==> config.mk <==
export PLATFORM = ihp-sg13g2
export DESIGN_NAME = dzcpu_useq
export DESIGN_NICKNAME = d
export VERILOG_FILES = /design/src/rtl/dzcpu_useq_pkg.sv /design/src/rtl/dzcpu_useq_dispatch.sv /design/src/rtl/dzcpu_useq.sv
export SDC_FILE = /design/constraint.sdc
export NUM_CORES = 1
export LEC_CHECK = 0
export BUFFER_PORTS_ARGS = -buffer_cell sg13g2_buf_2
export CORE_MARGIN = 30
export CORE_UTILIZATION = 52
export DETAILED_ROUTE_END_ITERATION = 10
export PLACE_DENSITY = 0.82
export SLEW_MARGIN = 20
export SYNTH_ARGS = -nofsm -noshare
export SYNTH_HDL_FRONTEND = slang
export SYNTH_SLANG_ARGS = --single-unit
==> constraint.sdc <==
create_clock -name iClock -period 1.3 [get_ports iClock]
set_input_delay 0 -clock iClock [delete_from_list [all_inputs] [get_ports iClock]]
set_output_delay 0 -clock iClock [all_outputs]
set_load 0.01 [all_outputs]
==> src/rtl/dzcpu_useq_pkg.sv <==
// dzcpu_useq_pkg: shared constants for the dzcpu microcode sequencer.
// Holds flow-control codes, FSM state encoding, micro-ROM entry points
// of the main and 0xCB opcode pages, and default field widths.
package dzcpu_useq_pkg;

  localparam int DEF_FLOW_W  = 4;
  localparam int DEF_OP_W    = 5;
  localparam int DEF_OPR_W   = 5;
  localparam int DEF_UADDR_W = 8;

  // Flow-control field of a micro-op. Codes 11..15 are reserved.
  localparam logic [3:0] FL_OP         = 4'd0;
  localparam logic [3:0] FL_INC        = 4'd1;
  localparam logic [3:0] FL_EOF        = 4'd2;
  localparam logic [3:0] FL_INC_EOF    = 4'd3;
  localparam logic [3:0] FL_EOF_FU     = 4'd4;
  localparam logic [3:0] FL_INC_EOF_FU = 4'd5;
  localparam logic [3:0] FL_INC_EOF_Z  = 4'd6;
  localparam logic [3:0] FL_INC_EOF_NZ = 4'd7;
  localparam logic [3:0] FL_INC_EOF_C  = 4'd8;
  localparam logic [3:0] FL_INC_EOF_NC = 4'd9;
  localparam logic [3:0] FL_JCB        = 4'd10;

  // Sequencer states.
  localparam logic [1:0] ST_FETCH   = 2'd0;
  localparam logic [1:0] ST_EXEC    = 2'd1;
  localparam logic [1:0] ST_CBFETCH = 2'd2;

  // Main-page flow entry points (0 doubles as the NOP / unmapped flow).
  localparam logic [7:0] MAIN_NOP   = 8'd0;
  localparam logic [7:0] MAIN_JRNZ  = 8'd1;
  localparam logic [7:0] MAIN_JRC   = 8'd6;
  localparam logic [7:0] MAIN_CB    = 8'd10;
  localparam logic [7:0] MAIN_INCA  = 8'd20;
  localparam logic [7:0] MAIN_HALT  = 8'd24;
  localparam logic [7:0] MAIN_RST38 = 8'd255;

  // 0xCB-page flow entry points.
  localparam logic [7:0] CB_BIT7H   = 8'd16;

  // True when a conditional end-of-flow code sees its condition met.
  function automatic logic cond_hit(input logic [3:0] flow,
                                    input logic       z,
                                    input logic       c);
    case (flow)
      FL_INC_EOF_Z:  return z;
      FL_INC_EOF_NZ: return !z;
      FL_INC_EOF_C:  return c;
      FL_INC_EOF_NC: return !c;
      default:       return 1'b0;
    endcase
  endfunction

endpackage

==> src/rtl/dzcpu_useq_dispatch.sv <==
// dzcpu_useq_dispatch: opcode-to-micro-ROM-entry lookup, combinational.
// Ports: page (0 = main page, 1 = 0xCB page), mop (opcode byte), entry (micro-ROM address).
// Unmapped opcodes on either page resolve to entry 0.
module dzcpu_useq_dispatch
  import dzcpu_useq_pkg::*;
#(
  parameter int UADDR_W = DEF_UADDR_W
) (
  input  logic               page,
  input  logic [7:0]         mop,
  output logic [UADDR_W-1:0] entry
);

  always_comb begin
    entry = '0;
    if (page) begin
      case (mop)
        8'h7C:   entry = UADDR_W'(CB_BIT7H);
        default: entry = '0;
      endcase
    end else begin
      case (mop)
        8'h20:   entry = UADDR_W'(MAIN_JRNZ);
        8'h38:   entry = UADDR_W'(MAIN_JRC);
        8'hCB:   entry = UADDR_W'(MAIN_CB);
        8'h3C:   entry = UADDR_W'(MAIN_INCA);
        8'h76:   entry = UADDR_W'(MAIN_HALT);
        8'hFF:   entry = UADDR_W'(MAIN_RST38);
        default: entry = UADDR_W'(MAIN_NOP);
      endcase
    end
  end

endmodule

==> src/rtl/dzcpu_useq.sv <==
// dzcpu_useq: clocked microcode sequencer; owns the micro-PC, dispatches opcodes, issues micro-ops.
// Ports: opcode handshake (iMop/iMopValid/oMopReady), micro-ROM (oUaddr/iUop), flags, stall, irq, issue pulses.
// Optional interrupt vectoring is enabled by defining DZCPU_USEQ_IRQ_EN.
module dzcpu_useq
  import dzcpu_useq_pkg::*;
#(
  parameter int                 FLOW_W   = DEF_FLOW_W,
  parameter int                 OP_W     = DEF_OP_W,
  parameter int                 OPR_W    = DEF_OPR_W,
  parameter int                 UADDR_W  = DEF_UADDR_W,
  parameter logic [UADDR_W-1:0] IRQ_FLOW = UADDR_W'(121)
) (
  input  logic                          iClock,
  input  logic                          iReset_n,
  input  logic [7:0]                    iMop,
  input  logic                          iMopValid,
  output logic                          oMopReady,
  output logic [UADDR_W-1:0]            oUaddr,
  input  logic [FLOW_W+OP_W+OPR_W-1:0]  iUop,
  input  logic                          iStall,
  input  logic                          iFlagZ,
  input  logic                          iFlagC,
  input  logic                          iIrq,
  output logic                          oUopValid,
  output logic [OP_W-1:0]               oOp,
  output logic [OPR_W-1:0]              oOperand,
  output logic                          oPcInc,
  output logic                          oFlagUpdate,
  output logic                          oEof,
  output logic                          oCbActive,
  output logic                          oIrqAck
);

  localparam int UOP_W = FLOW_W + OP_W + OPR_W;

  logic [1:0]         state, nxt_state;
  logic [UADDR_W-1:0] upc, nxt_upc, entry;
  logic               cb_flow, nxt_cb;
  logic [3:0]         flow;
  logic [OP_W-1:0]    uop_op;
  logic [OPR_W-1:0]   uop_opr;
  logic               iss_vld, iss_inc, iss_fu, iss_eof, iss_ack, go_cb;

  assign flow    = 4'(iUop[UOP_W-1 -: FLOW_W]);
  assign uop_op  = iUop[OP_W+OPR_W-1 -: OP_W];
  assign uop_opr = iUop[OPR_W-1:0];

  assign oUaddr    = upc;
  assign oMopReady = ((state == ST_FETCH) || (state == ST_CBFETCH)) && !iStall;

  dzcpu_useq_dispatch #(.UADDR_W(UADDR_W)) u_dispatch (
    .page  (state == ST_CBFETCH),
    .mop   (iMop),
    .entry (entry)
  );

`ifndef DZCPU_USEQ_IRQ_EN
  logic [UADDR_W:0] unused_irq;
  assign unused_irq = {iIrq, IRQ_FLOW};
`endif

  always_comb begin
    nxt_state = state;
    nxt_upc   = upc;
    nxt_cb    = cb_flow;
    iss_vld   = 1'b0;
    iss_inc   = 1'b0;
    iss_fu    = 1'b0;
    iss_eof   = 1'b0;
    iss_ack   = 1'b0;
    go_cb     = 1'b0;
    if (!iStall) begin
      case (state)
        ST_FETCH: begin
`ifdef DZCPU_USEQ_IRQ_EN
          // Interrupt wins over a simultaneous opcode, which stays pending upstream.
          if (iIrq) begin
            nxt_upc   = IRQ_FLOW;
            iss_ack   = 1'b1;
            nxt_state = ST_EXEC;
          end else
`endif
          if (iMopValid) begin
            nxt_upc   = entry;
            nxt_state = ST_EXEC;
          end
        end
        // Interrupts are not taken here so a CB prefix is never split.
        ST_CBFETCH: begin
          if (iMopValid) begin
            nxt_upc   = entry;
            nxt_state = ST_EXEC;
          end
        end
        ST_EXEC: begin
          case (flow)
            FL_OP:         iss_vld = 1'b1;
            FL_INC:        begin iss_vld = 1'b1; iss_inc = 1'b1; end
            FL_EOF:        begin iss_vld = 1'b1; iss_eof = 1'b1; end
            FL_INC_EOF:    begin iss_vld = 1'b1; iss_inc = 1'b1; iss_eof = 1'b1; end
            FL_EOF_FU:     begin iss_vld = 1'b1; iss_fu = 1'b1; iss_eof = 1'b1; end
            FL_INC_EOF_FU: begin iss_vld = 1'b1; iss_inc = 1'b1; iss_fu = 1'b1; iss_eof = 1'b1; end
            FL_INC_EOF_Z, FL_INC_EOF_NZ, FL_INC_EOF_C, FL_INC_EOF_NC: begin
              // Taken condition ends the flow without executing the op.
              iss_inc = 1'b1;
              if (cond_hit(flow, iFlagZ, iFlagC)) iss_eof = 1'b1;
              else                                iss_vld = 1'b1;
            end
            FL_JCB:        begin iss_inc = 1'b1; go_cb = 1'b1; end
            default:       iss_eof = 1'b1;
          endcase
          if (iss_eof) begin
            nxt_state = ST_FETCH;
            nxt_upc   = '0;
            nxt_cb    = 1'b0;
          end else if (go_cb) begin
            nxt_state = ST_CBFETCH;
            nxt_upc   = '0;
            nxt_cb    = 1'b1;
          end else begin
            nxt_upc = upc + UADDR_W'(1);
          end
        end
        default: begin
          nxt_state = ST_FETCH;
          nxt_upc   = '0;
          nxt_cb    = 1'b0;
        end
      endcase
    end
  end

  // All state and outputs are frozen while iStall is high, so a pulse is never re-issued.
  always_ff @(posedge iClock or negedge iReset_n) begin
    if (!iReset_n) begin
      state       <= ST_FETCH;
      upc         <= '0;
      cb_flow     <= 1'b0;
      oUopValid   <= 1'b0;
      oOp         <= '0;
      oOperand    <= '0;
      oPcInc      <= 1'b0;
      oFlagUpdate <= 1'b0;
      oEof        <= 1'b0;
      oCbActive   <= 1'b0;
      oIrqAck     <= 1'b0;
    end else if (!iStall) begin
      state       <= nxt_state;
      upc         <= nxt_upc;
      cb_flow     <= nxt_cb;
      oUopValid   <= iss_vld;
      oOp         <= iss_vld ? uop_op  : '0;
      oOperand    <= iss_vld ? uop_opr : '0;
      oPcInc      <= iss_inc;
      oFlagUpdate <= iss_fu;
      oEof        <= iss_eof;
      // Covers the CB flow through the cycle showing its final micro-op.
      oCbActive   <= cb_flow | nxt_cb;
      oIrqAck     <= iss_ack;
    end
  end

endmodule

==> results.sh, run 1 <==
export IMPL_cp_slowest_cell="dfrbpq_1"
export IMPL_path_class="reg2reg"
export IMPL_ctsLongestPathBuffers=2
export IMPL_fin_crit_sh_pct=85.77
export IMPL_clock_fmax_mhz=896.9
export IMPL_multi_input_area_um2=1375
export IMPL_antenna_cells=0
export IMPL_clockRootBuffer="buf_4"
export IMPL_htree_levels=2
export IMPL_cts_repair_resized=0
export IMPL_drc=0
export IMPL_rsz0062_at_grt="false"
export IMPL_critPathBufInv=0
export IMPL_worst_slew_pin_transition_ns=0.4062
export IMPL_startpoint="oUaddr[0]"
export IMPL_layout_commonest_cell="buf_2"
export IMPL_whs_ns=0.03862
export IMPL_setup_violations=0
export IMPL_maxCapViolations=0
export IMPL_ant_nets=0
export IMPL_clkSlewWorstSetupHoldPaths_ns=0.05
export IMPL_grt_max_degree=9
export IMPL_status="finished, final reports clean"
export IMPL_r2r_cells=6
export IMPL_grt_antenna_before_repair=0
export IMPL_die_area_um2=17970
export IMPL_final_cells=270
export IMPL_r2r_end="oUaddr[7]"
export IMPL_rrSetupSlack_ns=0.19
export IMPL_crit_path_start_kind="register"
export IMPL_tns_ns=0
export IMPL_cellPowerDensity_nw_per_um2=579.6
export IMPL_cts_tree="done"
export IMPL_tap_cells=0
export IMPL_synth_cell_types=29
export IMPL_grt_pass1_vias=1661
export IMPL_place_inst=253
export IMPL_fin_area_um2=3603
export IMPL_syn_nets=223
export IMPL_drv_fanout=0
export IMPL_nets=299
export IMPL_critPathArrivalTime_ns=1.19
export IMPL_grt_overflow_total=0
export IMPL_grt_usage_pct=5.190
export IMPL_mostFrequentLayoutCells="buf_2, dfrbpq_1, inv_1, o21ai_1, buf_1"
export IMPL_ios=54
export IMPL_layout_setup_ws_ns=0.1850
export IMPL_dpl_cell_area_um2=3357
export IMPL_wirelength_um=6819
export IMPL_die_h_um=134.1
export IMPL_setup_worst_path_end_class="register"
export IMPL_vias_per_cell=6.159
export IMPL_wire_per_inst_um=25.26
export IMPL_rows=19
export IMPL_yosysSeqAreaShare_pct=44.66
export IMPL_synth_ff_type="dfrbpq_1"
export IMPL_drive_gt1_share_pct=22.96
export IMPL_report_final_slew_viol_count=0
export IMPL_crit_cells=6
export IMPL_max_slew_margin_rel_pct=83.80
export IMPL_place_gp_congestion=0.5155
export IMPL_fin_skew_ns=0.003670
export IMPL_path_cells="and4_1 > and2_1 > and2_1 > a221oi_1 > o21ai_1 > nand3_1"
export IMPL_regArea_um2=1274
export IMPL_yosysWarnings=1
export IMPL_dp_hpwl_um=5285
export IMPL_ys_ff_latch=26
export IMPL_r2r_start="oUaddr[0]"
export IMPL_cts_hold_buf=10
export IMPL_drtPass1Iterations=4
export IMPL_fillers=271
export IMPL_postSynthAreaPerCell_um2=14.70
export IMPL_syn_inst=194
export IMPL_dp_slack_ns=0.1937
export IMPL_slowest_delay_ns=0.27
export IMPL_vias=1663
export IMPL_crit_end="oUaddr[7]"
export IMPL_cts_num_sinks=26
export IMPL_timing_critical_path_mode_cell="and2_1"
export IMPL_post_cts_setup_buffers=0
export IMPL_numCtsBuffers=5
export IMPL_critPathMaxFanout=8
export IMPL_period_needed_ns=1.115
export IMPL_coreArea_um2=5274
export IMPL_required_ns=1.38
export IMPL_start_util_pct=54.08
export IMPL_netlist_area_um2=2852
export IMPL_path_delay_family="simple AND/OR/NAND/NOR gates"
export IMPL_area_growth_pct=26.34
export IMPL_cellLeakagePower_nw=123.5
export IMPL_grt_pass1_wl_um=10520
export IMPL_insertion_delay_ns=0.19
export IMPL_peakVddDrop_mv=9.424
export IMPL_hold_viol=0
export IMPL_drtIter0Drc=107
export IMPL_dieWidth_um=134.1
export IMPL_hp_class="in2async"
export IMPL_io_buffer_count=51
==> metrics by stage <==
step	power (mW)	util, %
after global placement	1.750	63.64
final	2.089	68.32
after CTS	2.091	68.32
after detailed placement	1.761	63.64
after global routing	2.180	68.32
after floorplan	1.568	-
==> cells in the mapped netlist, drive strengths merged, types with 7 or more instances <==
master	n	area share, %
o21ai	18	5.7
nand4	7	2.7
a22oi	14	5.3
inv	21	4.0
buf	9	2.9
nand3	11	3.5
a21oi	14	4.6
nor2	10	2.7
nand2	12	3.3
dfrbpq	26	45
==> sequential cells by signal, indices dropped and copies added, names as in the netlist <==
register     flops
oOp              5
oFlagUpdate      1
state            2
oCbActive        1
oPcInc           1
oUaddr           8
cb_flow          1
oUopValid        1
oOperand         5
oEof             1
==> logic make-up after synthesis <==
family,share of synthesized area [%]
AND/OR/NAND/NOR,27.68
other,0.2545
AO/OA/AOI/OAI,20.53
flip-flops,44.66
buffers and inverters,6.872
==> power breakdown <==
part           switching, mW  total, mW  internal (mW)
registers             0.0498       1.29           1.24
logic                  0.282      0.479          0.196
clock network          0.174      0.321          0.147
total                  0.506       2.09           1.58
==> metal layers <==
metal   vias to the layer above  GRT usage [%]  routed length, um  part of all wire, %
Metal1                      869              -                  -                    -
Metal3                       41          7.565               2808                   41
Metal4                        0              0                154                  2.3
Metal5                        -              0                  0                    0
Metal2                      753          13.91               3855                   57
==> how the worst min path moves through the flow <==
| stage | endpoint | depth (start not counted) |
|---|---|---|
| after floorplan | cb_flow | 0 |
| after global placement | oOperand[1] | 3 |
| after detailed placement | oOperand[4] | 3 |
| after CTS | oOperand[2] | 1 |
| after global routing | oEof | 1 |
| final | oOperand[2] | 1 |
==> area by class of cell <==
class,count,area share [%]
clock buffers,5,2.014
clock inverters,2,0.3021
flip-flops and latches,26,35.35
inverters,21,3.172
tie cells,1,0.2014
multi-input cells,137,38.17
repair buffers,78,20.80
==> worst reg2reg max path, stage delays in order (launching register included) <==
cell and delay [ns]:
dfrbpq_1 0.27, and4_1 0.22, and2_1 0.14, and2_1 0.12, a221oi_1 0.08, o21ai_1 0.11
nand3_1 0.07
Power figures use the tool's default switching activity.
==> run 2: changes to the inputs <==
--- a/config.mk
+++ b/config.mk
@@ -9,6 +9,7 @@
 export CORE_MARGIN = 30
 export CORE_UTILIZATION = 52
 export DETAILED_ROUTE_END_ITERATION = 10
+export HOLD_SLACK_MARGIN = 0.1
 export PLACE_DENSITY = 0.82
 export SLEW_MARGIN = 20
 export SYNTH_ARGS = -nofsm -noshare
==> run 2 against run 1 <==
Combinational power up 1%. Non-clock buffer count grew 3. Largest cell class unchanged. Wire length rose by 1.0%. Sequential power hardly changed. Global-route usage is essentially flat. Critical endpoint is now cb_flow.
==> results.sh, run 2 (synthesis results as in run 1) <==
export IMPL_switchingPower_uw=506.7
export IMPL_ios=54
export IMPL_vias=1682
export IMPL_hold_viol=0
export IMPL_clockRootBuffer="buf_4"
export IMPL_grt_antenna_before_repair=0
export IMPL_mostFrequentLayoutCells="buf_2, dfrbpq_1, inv_1, o21ai_1, buf_1"
export IMPL_required_ns=1.36
export IMPL_status="finished, final reports clean"
export IMPL_area_growth_pct=28.18
export IMPL_numCtsBuffers=5
export IMPL_peakVddDrop_mv=9.444
export IMPL_path_class="in2reg"
export IMPL_die_h_um=134.1
export IMPL_layout_commonest_cell="buf_2"
export IMPL_maxCapViolations=0
export IMPL_crit_path_start_kind="input pin"
export IMPL_setup_worst_path_end_class="register"
export IMPL_final_cells=273
export IMPL_period_needed_ns=1.203
export IMPL_pwr_share_clk_pct=15.2
export IMPL_grt_pass1_vias=1671
export IMPL_insertion_delay_ns=0.19
export IMPL_clock_fmax_mhz=830.9
export IMPL_coreArea_um2=5274
export IMPL_cts_tree="done"
export IMPL_whs_ns=0.1176
export IMPL_nets=302
export IMPL_htree_levels=2
export IMPL_wirelength_um=6890
export IMPL_worst_slew_pin_transition_ns=0.4047
export IMPL_dp_hpwl_um=5285
export IMPL_power_frac_comb_pct=23.2
export IMPL_grt_max_degree=9
export IMPL_wire_per_inst_um=25.24
export IMPL_tap_cells=0
export IMPL_fin_area_um2=3656
export IMPL_post_cts_setup_buffers=0
export IMPL_grt_usage_pct=5.224
export IMPL_fin_crit_sh_pct=92.58
export IMPL_die_area_um2=17970
export IMPL_fin_skew_ns=0.002155
export IMPL_largest_reg_flops=8
export IMPL_layout_setup_ws_ns=0.09651
export IMPL_drv_fanout=0
export IMPL_grt_pass1_wl_um=10580
export IMPL_hp_class="in2reg"
export IMPL_place_inst=253
export IMPL_p_int_mw=1.587
export IMPL_critPathArrivalTime_ns=1.27
export IMPL_drtPass1Iterations=5
export IMPL_start_util_pct=54.08
export IMPL_io_buffer_count=51
export IMPL_report_final_slew_viol_count=0
export IMPL_grt_overflow_total=0
export IMPL_antenna_cells=0
export IMPL_ctsLongestPathBuffers=2
export IMPL_critPathMaxFanout=8
export IMPL_dpl_cell_area_um2=3357
export IMPL_max_slew_margin_rel_pct=83.86
export IMPL_place_gp_congestion=0.5155
export IMPL_rsz0062_at_grt="false"
export IMPL_dp_slack_ns=0.1937
export IMPL_setup_violations=0
export IMPL_cts_num_sinks=26
export IMPL_drtIter0Drc=109
export IMPL_vias_per_cell=6.161
export IMPL_fin_util_pct=69.32
export IMPL_clkSlewWorstSetupHoldPaths_ns=0.05
export IMPL_tns_ns=0
export IMPL_dieWidth_um=134.1
export IMPL_ant_nets=0
export IMPL_cellPowerDensity_nw_per_um2=572.8
export IMPL_drc=0
export IMPL_swShare_pct=24.19
export IMPL_rows=19
export IMPL_fillers=265
export IMPL_power_frac_seq_pct=61.6
export IMPL_drive_gt1_share_pct=23.08
export IMPL_cellLeakagePower_nw=121.7
export IMPL_finalPower_mw=2.094
==> run 2: cell count changes in the layout (fill, tap and decap cells not counted) <==
cell / delta
nor2b_1: -1
dlygate4sd3_1: +3
nor2b_2: +1
==> run 2: area by class of cell <==
class                      instances  area [um2]  area share, %
clock buffer                       5       72.58          1.985
clock inverter                     2       10.89         0.2978
inverter                          21       114.3          3.127
multi-input combinational        137        1379          37.72
sequential                        26        1274          34.84
tie                                1       7.258         0.1985
timing repair buffer              81       798.3          21.84
==> run 2: worst paths after layout <==
| kind | slack (ns) | end | startpoint | depth (start not counted) |
|---|---|---|---|---|
| setup / recovery | 0.1 | cb_flow | iUop[11] | 9 |
| hold / removal | 0.12 | oFlagUpdate | iUop[12] | 4 |
| setup reg to reg | 0.17 | oUaddr[7] | oUaddr[0] | 6 |
| hold reg to reg | 0.32 | oUopValid | oUopValid | 1 |
| max in group asynchronous | 0.61 | oOperand[1] | iReset_n | 3 |
| min in group asynchronous | 0.41 | oEof | iReset_n | 2 |
==> run 2: per-layer routing <==
metal | part of all wire (%) | wire (um) | vias to the layer above | global-route usage, %
Metal1 | - | - | 877 | -
Metal2 | 57 | 3941 | 766 | 14.04
Metal3 | 41 | 2803 | 39 | 7.585
Metal4 | 2.1 | 146 | 0 | 0
Metal5 | 0 | 0 | - | 0
==> run 2: repair_timing <==
action / CTS / global route
gates resized for setup: 0 / 1
endpoints found under the hold margin: 17 / 0
endpoints found under the setup margin: 0 / 2
hold buffers: 13 / 0
==> run 2: critical path, cell delays in order <==
cell,delay [ns]
dlygate4sd3_1,0.36
buf_2,0.12
or2_1,0.13
a21oi_1,0.09
nor2b_2,0.09
nand2_2,0.06
buf_1,0.16
nand2_1,0.14
o21ai_1,0.12
==> run 2: power by group through the flow <==
stage | Sequential (mW) | Combinational [mW] | Clock (mW)
6_report | 1.29 | 0.485 | 0.319
5_1_grt | 1.30 | 0.535 | 0.353
4_1_cts | 1.29 | 0.482 | 0.324
3_5_place_dp | 1.31 | 0.455 | 0
3_3_place_gp | 1.30 | 0.449 | 0
2_1_floorplan | 1.31 | 0.254 | 0
